$ cat src/rtl/axi_write_slave.sv
// ---------------------------------------------------------------------------
// axi_write_slave
//
// AXI write-channel slave that turns write bursts into single-cycle SRAM
// write strobes. One transaction is in flight at a time: the address phase
// is taken in IDLE, data beats are streamed straight to the SRAM in WDATA,
// and the write response is held in BRESP until the master takes it.
//
// Ports
//   ACLK, ARESETn               clock, asynchronous active-low reset
//   AWID/AWADDR/AWLEN/AWSIZE/
//   AWBURST/AWVALID/AWREADY     write address channel
//   WDATA/WSTRB/WLAST/
//   WVALID/WREADY               write data channel
//   BID/BRESP/BVALID/BREADY     write response channel
//   sram_CEB, sram_WEB          active-low chip / write enable
//   sram_BWEB                   active-low per-bit write mask
//   sram_A, sram_DI             SRAM word address and write data
// ---------------------------------------------------------------------------
module axi_write_slave #(
    parameter int AXI_IDS_BITS   = 8,
    parameter int SRAM_ADDR_BITS = 14
) (
    input  logic                      ACLK,
    input  logic                      ARESETn,
    input  logic [AXI_IDS_BITS-1:0]   AWID,
    input  logic [31:0]               AWADDR,
    input  logic [3:0]                AWLEN,
    input  logic [2:0]                AWSIZE,
    input  logic [1:0]                AWBURST,
    input  logic                      AWVALID,
    output logic                      AWREADY,
    input  logic [31:0]               WDATA,
    input  logic [3:0]                WSTRB,
    input  logic                      WLAST,
    input  logic                      WVALID,
    output logic                      WREADY,
    output logic [AXI_IDS_BITS-1:0]   BID,
    output logic [1:0]                BRESP,
    output logic                      BVALID,
    input  logic                      BREADY,
    output logic                      sram_CEB,
    output logic                      sram_WEB,
    output logic [31:0]               sram_BWEB,
    output logic [SRAM_ADDR_BITS-1:0] sram_A,
    output logic [31:0]               sram_DI
);

    localparam logic [1:0] S_IDLE  = 2'd0;
    localparam logic [1:0] S_WDATA = 2'd1;
    localparam logic [1:0] S_BRESP = 2'd2;

    localparam logic [SRAM_ADDR_BITS-1:0] PTR_ONE = {{(SRAM_ADDR_BITS-1){1'b0}}, 1'b1};

    logic [1:0]                state;
    logic [AXI_IDS_BITS-1:0]   id_q;
    logic [SRAM_ADDR_BITS-1:0] ptr_q;
    logic [SRAM_ADDR_BITS-1:0] ptr_nxt;
    logic [SRAM_ADDR_BITS-1:0] wrap_mask;
    logic [3:0]                len_q;
    logic [3:0]                beat_cnt;
    logic [1:0]                burst_q;
    logic                      size_ok_q;
    logic                      err_q;
    logic                      aw_hs;
    logic                      w_hs;
    logic                      last_beat;
    logic                      beat_err;
    logic                      sram_wr;
    logic                      unused_addr_bits;

    // Only the word-address slice of AWADDR is meaningful to the SRAM.
    assign unused_addr_bits = ^{AWADDR[31:SRAM_ADDR_BITS+2], AWADDR[1:0]};

    // Handshake readiness is purely a function of the state, so reset
    // immediately presents AWREADY=1 and drops WREADY/BVALID.
    assign AWREADY   = (state == S_IDLE);
    assign WREADY    = (state == S_WDATA);
    assign BVALID    = (state == S_BRESP);

    assign aw_hs     = AWVALID && AWREADY;
    assign w_hs      = WVALID && WREADY;
    assign last_beat = (beat_cnt == len_q);
    // WLAST must agree with the beat count; the count still ends the burst.
    assign beat_err  = (WLAST != last_beat);
    // Bursts with an unsupported size still handshake but never touch SRAM.
    assign sram_wr   = w_hs && size_ok_q;

    // WRAP bursts only advance the low bits selected by the burst length
    // (lengths 2/4/8/16 give contiguous masks), the upper bits stay put.
    assign wrap_mask = {{(SRAM_ADDR_BITS-4){1'b0}}, len_q};

    always_comb begin
        ptr_nxt = ptr_q;
        case (burst_q)
            2'b00:   ptr_nxt = ptr_q;
            2'b10:   ptr_nxt = (ptr_q & ~wrap_mask) | ((ptr_q + PTR_ONE) & wrap_mask);
            default: ptr_nxt = ptr_q + PTR_ONE;
        endcase
    end

    // SRAM port is driven combinationally in the same cycle as the W
    // handshake; address and data are zeroed when idle so reset is clean.
    always_comb begin
        sram_CEB  = ~sram_wr;
        sram_WEB  = ~sram_wr;
        sram_A    = sram_wr ? ptr_q : '0;
        sram_DI   = sram_wr ? WDATA : '0;
        sram_BWEB = '1;
        if (sram_wr) begin
            for (int i = 0; i < 4; i++) begin
                sram_BWEB[8*i +: 8] = {8{~WSTRB[i]}};
            end
        end
    end

    // Transaction FSM. BID/BRESP are loaded on the final beat so they are
    // stable for the whole response and hold afterwards.
    always_ff @(posedge ACLK or negedge ARESETn) begin
        if (!ARESETn) begin
            state     <= S_IDLE;
            id_q      <= '0;
            ptr_q     <= '0;
            len_q     <= '0;
            burst_q   <= '0;
            size_ok_q <= 1'b0;
            err_q     <= 1'b0;
            beat_cnt  <= '0;
            BID       <= '0;
            BRESP     <= 2'b00;
        end else begin
            case (state)
                S_IDLE: begin
                    if (aw_hs) begin
                        id_q      <= AWID;
                        ptr_q     <= AWADDR[SRAM_ADDR_BITS+1:2];
                        len_q     <= AWLEN;
                        burst_q   <= AWBURST;
                        size_ok_q <= (AWSIZE == 3'b010);
                        err_q     <= (AWSIZE != 3'b010);
                        beat_cnt  <= '0;
                        state     <= S_WDATA;
                    end
                end
                S_WDATA: begin
                    if (w_hs) begin
                        ptr_q    <= ptr_nxt;
                        beat_cnt <= beat_cnt + 4'd1;
                        if (beat_err) begin
                            err_q <= 1'b1;
                        end
                        if (last_beat) begin
                            BID   <= id_q;
                            BRESP <= (err_q || beat_err) ? 2'b10 : 2'b00;
                            state <= S_BRESP;
                        end
                    end
                end
                S_BRESP: begin
                    if (BREADY) begin
                        state <= S_IDLE;
                    end
                end
                default: state <= S_IDLE;
            endcase
        end
    end

endmodule

$ cat config.mk
export PLATFORM = asap7
export DESIGN_NAME = axi_write_slave
export DESIGN_NICKNAME = d
export VERILOG_FILES = /design/src/rtl/axi_write_slave.sv
export SDC_FILE = /design/constraint.sdc
export NUM_CORES = 1
export LEC_CHECK = 0
export ABC_AREA = 1
export BUFFER_PORTS_ARGS = -buffer_cell BUFx2_ASAP7_75t_R
export CAP_MARGIN = 20
export CELL_PAD_IN_SITES_DETAIL_PLACEMENT = 0
export CELL_PAD_IN_SITES_GLOBAL_PLACEMENT = 1
export CORE_MARGIN = 1
export CORE_UTILIZATION = 35
export CORNER = TC
export CTS_CLUSTER_SIZE = 28
export DETAILED_ROUTE_END_ITERATION = 7
export PLACE_DENSITY_LB_ADDON = 0.1
export SETUP_SLACK_MARGIN = 40.0
export SLEW_MARGIN = 20
export SYNTH_ARGS = -nofsm -noshare
export SYNTH_HDL_FRONTEND = slang
export SYNTH_SLANG_ARGS = --single-unit
$ cat constraint.sdc
# times in ps, capacitances in fF
create_clock -name ACLK -period 400 [get_ports ACLK]
set_input_delay 80 -clock ACLK [delete_from_list [all_inputs] [get_ports ACLK]]
set_output_delay 80 -clock ACLK [all_outputs]
set_load 1 [all_outputs]
==> metrics.cfg, run 1 <==
[synth]
ys_seq_area_share_pct = 36.49
synth_area_um2 = 46.74
syn_area_per_cell_um2 = 0.1237
synth_top_area_share_pct = 36.49
synth_warnings = 1
syn_inst = 378
synth_seq_cells = 45
synth_cell_types = 30
synth.area.top_cells = DFFASRHQNx1 36%, NOR2x1 9.7%, AND3x1 9.5%, BUFx2 7.0%, AOI21x1 6.2%
synth_largest_area_cell = DFFASRHQNx1

[detailed_routing]
totalWireLength_um = 1153
dr.pass1.iters = 2
drt_iter0_markers = 65
routed_via_density = 5.966
wire_per_inst_um = 1.796
postRouteAntennaNets = 0
drc = 0
vias = 3830

[sta]
fin_tns_setup_ps = 0
slew_violations = 0
maxSlewHeadroom_pct = 34.07
rsz0062_at_grt = true
max_freq_ghz = 2.824
hold_violations = 0
fin_skew_ps = 4.656
setup_viol = 0
worst-slew-pin-transition_ps = 211.0
min_period_ps = 354.1
post-route-period-util_pct = 88.53

[clock_network]
clock_path_buffers = 2
path_clk_slew_ps = 30
h-tree-depth = 2
numCtsBuffers = 5
cts_tree = built
cts_hold_buf = 0
clockRootBuffer = BUFx4
cts_sinks = 45
clk-insertion-delay-late_ps = 61

[final_layout]
nets = 648
regArea_um2 = 17.06
finalNonFillerCells = 642
drive_above_1_share_pct = 40.32
diodes = 0
stdcell_area_um2 = 62.07
syn2layout_area_growth_pct = 32.78
multi_input_area_um2 = 24.82
n_fill_cell = 769

[setup_path]
worstPathRequired_ps = 320
startpoint = state[0]
worst-r2r-setup-slack_ps = 112
arrival_ps = 274
critical_path_class = register to output port
cp-start-kind = register
crit_fanout = 25
rr_worst_depth = 8
crit_end = sram_DI[29]
r2r_start = state[0]
r2r_end = ptr_q[8]
critPathCaptureType = output port

[placed_design]
port_buffers = 164
hpwl_um = 881.8
place_inst = 627
place_area_um2 = 59.91
gp_congestion = 0.5462

[hold_path]
hold_path_class = input port to register
min-delay-start = AWLEN[1]
min_path_cells = 2

[pwr]
power_density_nw_per_um2 = 14650
power_uw = 909.2
vdd_drop_max_uv = 3164
p_leak_uw = 0.04728

[floorplanning]
pin_count = 184
die_h_um = 13.56
die-area_um2 = 183.8
core_area_um2 = 130.4
initial_core_util_pct = 35.84
die_w_um = 13.56
rows = 42

[flow_run]
cap_viol_max_count = 0

[status]
status = finished, final reports clean

[global_route]
grt_pass1_wl_um = 1759
grt_max_degree = 46
grt.overflow.total = 0
grt.total_usage_pct = 7.532
first_global_vias = 3690

worst max-delay path, stage by stage, from the launching register on:
cell and delay (ps):
DFFASRHQNx1 76, INVx2 28, AND3x4 53, AND3x1 33, BUFx2 20
placed cells by master (no fill, tap or decap), types with 6 or more instances in the layout:
master and count:
BUFx2 164, NOR2x1 51, AND3x1 51, DFFASRHQNx1 45, TIEHIx1 45, INVx1 36
AO21x1 32, AOI21x1 25, NAND2x1 21, OAI21x1 16, NAND2x2 11, BUFx3 8
XOR2x2 6, OA21x2 6
area by class of cell:
type	instances	share of cell area (%)
Tap cell	84	3.946
Tie cell	46	3.242
Multi-Input combinational cell	245	39.98
Sequential cell	45	27.48
Inverter	41	3.054
Clock inverter	3	0.8457
Clock buffer	5	0.8222
Timing Repair Buffer	173	20.62
repair_timing:
item,CTS,global route
endpoints found under the setup margin,80,78
resized for setup,8,1
setup buffers,2,3
pin swaps,2,4
gates cloned,1,1
synthesized netlist by cell type:
cell	count
NAND3x1	2
NOR2x2	3
OAI21x1	16
BUFx2	45
INVx2	2
TIELOx1	1
NAND2x1	26
DFFASRHQNx1	45
INVx4	1
NAND2x2	6
INVx1	38
XOR2x2	6
AND2x4	1
AND3x1	51
OA21x2	6
NOR2x1	52
BUFx6f	2
AOI21x1	25
AND2x2	5
OR3x1	3
AO21x2	1
AND3x4	1
XNOR2x2	1
OR2x2	1
AOI211x1	1
AOI22x1	2
AO32x1	1
AO21x1	32
TIEHIx1	1
AND4x1	1
worst min path at each step:
stage                    end  slack, ps
global route         id_q[1]         33
detailed placement     err_q         61
global placement       err_q         61
finish              len_q[1]         35
floorplan              err_q         59
CTS                  id_q[7]         34
registers in the layout, summed over array words and instances (netlist names), 2 cells and up:
| signal | count |
|---|---|
| beat_cnt | 4 |
| len_q | 4 |
| ptr_q | 14 |
| BID | 8 |
| id_q | 8 |
| state | 2 |
| burst_q | 2 |
per-layer routing:
metal  vias up  global-route usage [%]  wire, µm
M6           0                       0         0
M3         240                   13.96       520
M1        1507                       -         -
M5           0                   3.647        87
M7           -                       0         0
M4         116                   3.246        98
M2        1967                   16.36       447
through the flow:
| stage | setup WS (ps) | utilization, % | hold WS [ps] |
|---|---|---|---|
| 2_1_floorplan | 78.53 | - | 58.58 |
| 3_3_place_gp | 69.88 | 45.93 | 60.73 |
| 3_5_place_dp | 65.69 | 45.93 | 61.35 |
| 4_1_cts | 40.22 | 47.29 | 34.01 |
| 5_1_grt | 37.64 | 47.59 | 32.67 |
| 6_report | 45.87 | 47.59 | 34.66 |
cell families after synthesis:
logic type / Yosys count / synth area share [%]
flops: 45 / 36.49
xor+xnor: 7 / 2.402
buf+inv: 88 / 11.63
other cells: 2 / 0.1871
compound gates: 84 / 19.00
simple gates: 152 / 30.29
report_power, final:
part	total, µW	internal [µW]	switching, µW
Clock	79.8	27.9	51.9
Sequential	278	219	59.0
Combinational	551	231	320
Total	909	479	431
Note: power is estimated with default switching activity, not from simulation.
==> inputs of run 2 (changes only) <==
==> constraint.sdc (replaced) <==
# times in ps, capacitances in fF
create_clock -name ACLK -period 400 [get_ports ACLK]
set_input_delay 80 -clock ACLK [delete_from_list [all_inputs] [get_ports ACLK]]
set_output_delay 80 -clock ACLK [all_outputs]
set_load 5 [all_outputs]
==> run 2 against run 1 <==
Net effect:
- die area unchanged
- sequential power is essentially flat
- power grew 7.8%
- critical path type unchanged
==> metrics.cfg, run 2 (synthesized netlist as in run 1, its figures left out) <==
[global_route]
grt_max_degree = 46
grt.total_usage_pct = 7.749
grt.overflow.total = 0
grt_pass1_wl_um = 1793
first_global_vias = 3693

[sta]
setup_slack_ps = 38.39
hold_violations = 0
slew_violations = 0
post-route-period-util_pct = 90.40
setup_viol = 0
fin_tns_setup_ps = 0
min_period_ps = 361.6
max_freq_ghz = 2.765
fin_hold_ws_ps = 34.80
worst-slew-pin-transition_ps = 213.7
maxSlewHeadroom_pct = 33.22
rsz0062_at_grt = true
fin_skew_ps = 4.390

[pwr]
vdd_drop_max_uv = 3594
p_leak_uw = 0.04940
p_int_uw = 489.3
netSwitchingPower_uw = 491.1
power_frac_seq_pct = 28.4
clockPowerShare_pct = 8.1
combinationalPowerShare_pct = 63.5
p_sw_share_pct = 50.09
power_density_nw_per_um2 = 15550

[status]
status = finished, final reports clean

[detailed_routing]
drt-m2-wl_um = 463
wl_m4_um = 94
postRouteAntennaNets = 0
dr_wl_m3_um = 532
wire_per_inst_um = 1.827
totalWireLength_um = 1180
dr.pass1.iters = 2
drc = 0
drt_iter0_markers = 103
routed_via_density = 6.017
vias = 3887

[final_layout]
drive_above_1_share_pct = 40.75
largest_register_ffs = 14
regArea_um2 = 17.06
stdcell_area_um2 = 63.04
nets = 652
n_fill_cell = 756
multi_input_area_um2 = 25.22
final_common_cell = BUFx2
diodes = 0
reg_top3 = ptr_q x14, BID x8, id_q x8
regMostFlops = ptr_q
final_cell_mix = 147 x BUFx2, 51 x NOR2x1, 51 x AND3x1
syn2layout_area_growth_pct = 34.87

[setup_path]
cp_cell_sequence = INVx2 -> BUFx6f -> AND3x1 -> BUFx2
cp_slowest_cell = DFFASRHQNx1
critical_path_class = register to output port
arrival_ps = 282
slowest_delay_ps = 77
cp-start-kind = register
crit_fanout = 37
critPathCaptureType = output port
worstPathRequired_ps = 320

[clock_network]
cts_tree = built
cts_sinks = 45
h-tree-depth = 2
cts_hold_buf = 0
clockRootBuffer = BUFx4
numCtsBuffers = 5
clock_path_buffers = 2
clk-insertion-delay-late_ps = 60
path_clk_slew_ps = 30

[floorplanning]
die_w_um = 13.56
pin_count = 184
rows = 42
die-area_um2 = 183.8
initial_core_util_pct = 35.84
die_h_um = 13.56
core_area_um2 = 130.4

[placed_design]
dp_worst_setup_slack_ps = 57.75
port_buffers = 164
gp_congestion = 0.5470
hpwl_um = 878.7
place_area_um2 = 59.91

[hold_path]
hold_path_class = input port to register

[flow_run]
cap_viol_max_count = 0

## run 2: cell count changes in the layout (fill, tap and decap cells not counted)
cell	previous run	this run
BUFx6f	1	3
BUFx2	164	147
BUFx3	8	24
AND3x4	2	4
BUFx4f	0	1
## run 2: area by class of cell
type	instances	share of cell area, %
repair buffers	175	21.21
flip-flops and latches	45	27.06
clock buffers	5	0.8094
multi-input cells	247	40.01
inverters	41	3.006
tie cells	46	3.191
well taps	84	3.885
clock inverters	3	0.8326
## run 2: metal layers
layer	vias up	share of wire, %	track usage, %
M5	0	7.6	3.901
M1	1519	-	-
M2	2007	39	16.69
M3	245	45	14.27
M4	116	8.0	3.467
M6	0	0	0
M7	-	0	0
## run 2: power groups by stage
stage                     combinational, µW  clock [µW]  sequential (µW)
after floorplan                         515           0              276
after global placement                  590           0              284
after detailed placement                594           0              284
after CTS                               612        81.2              279
after global routing                    656        84.6              284
final                                   623        79.5              278
## run 2: worst paths after layout
path                              end      start  slack [ps]  cells after the start
max                        sram_DI[1]  size_ok_q          38                      4
min                          len_q[1]   AWLEN[1]          35                      2
max reg2reg                  ptr_q[8]   state[0]          99                      9
min reg2reg                     err_q      err_q          60                      1
max in group asynchronous      BID[7]    ARESETn         300                      1
min in group asynchronous    ptr_q[2]    ARESETn          55                      1
## run 2: through the flow
stage                     cells  power [µW]  util [%]
after floorplan             422       790.8         -
after global placement      627       873.6     45.93
after detailed placement    627       878.0     45.93
after CTS                   640       972.0     47.45
after global routing        646        1025     48.33
final                       646       980.5     48.33
## run 2: critical path: cells and delay by family, from the launching register on
family | cells | cell delay (ps)
flip-flops | 1 | 77
AND/OR/NAND/NOR | 1 | 33
buffers and inverters | 3 | 96
## run 2: timing repair
| item | in CTS | in global routing |
|---|---|---|
| pin swaps | 5 | 6 |
| setup endpoints to repair | 80 | 80 |
| resized for setup | 9 | 24 |
| gates cloned | 2 | 2 |
| setup buffers | 3 | 4 |
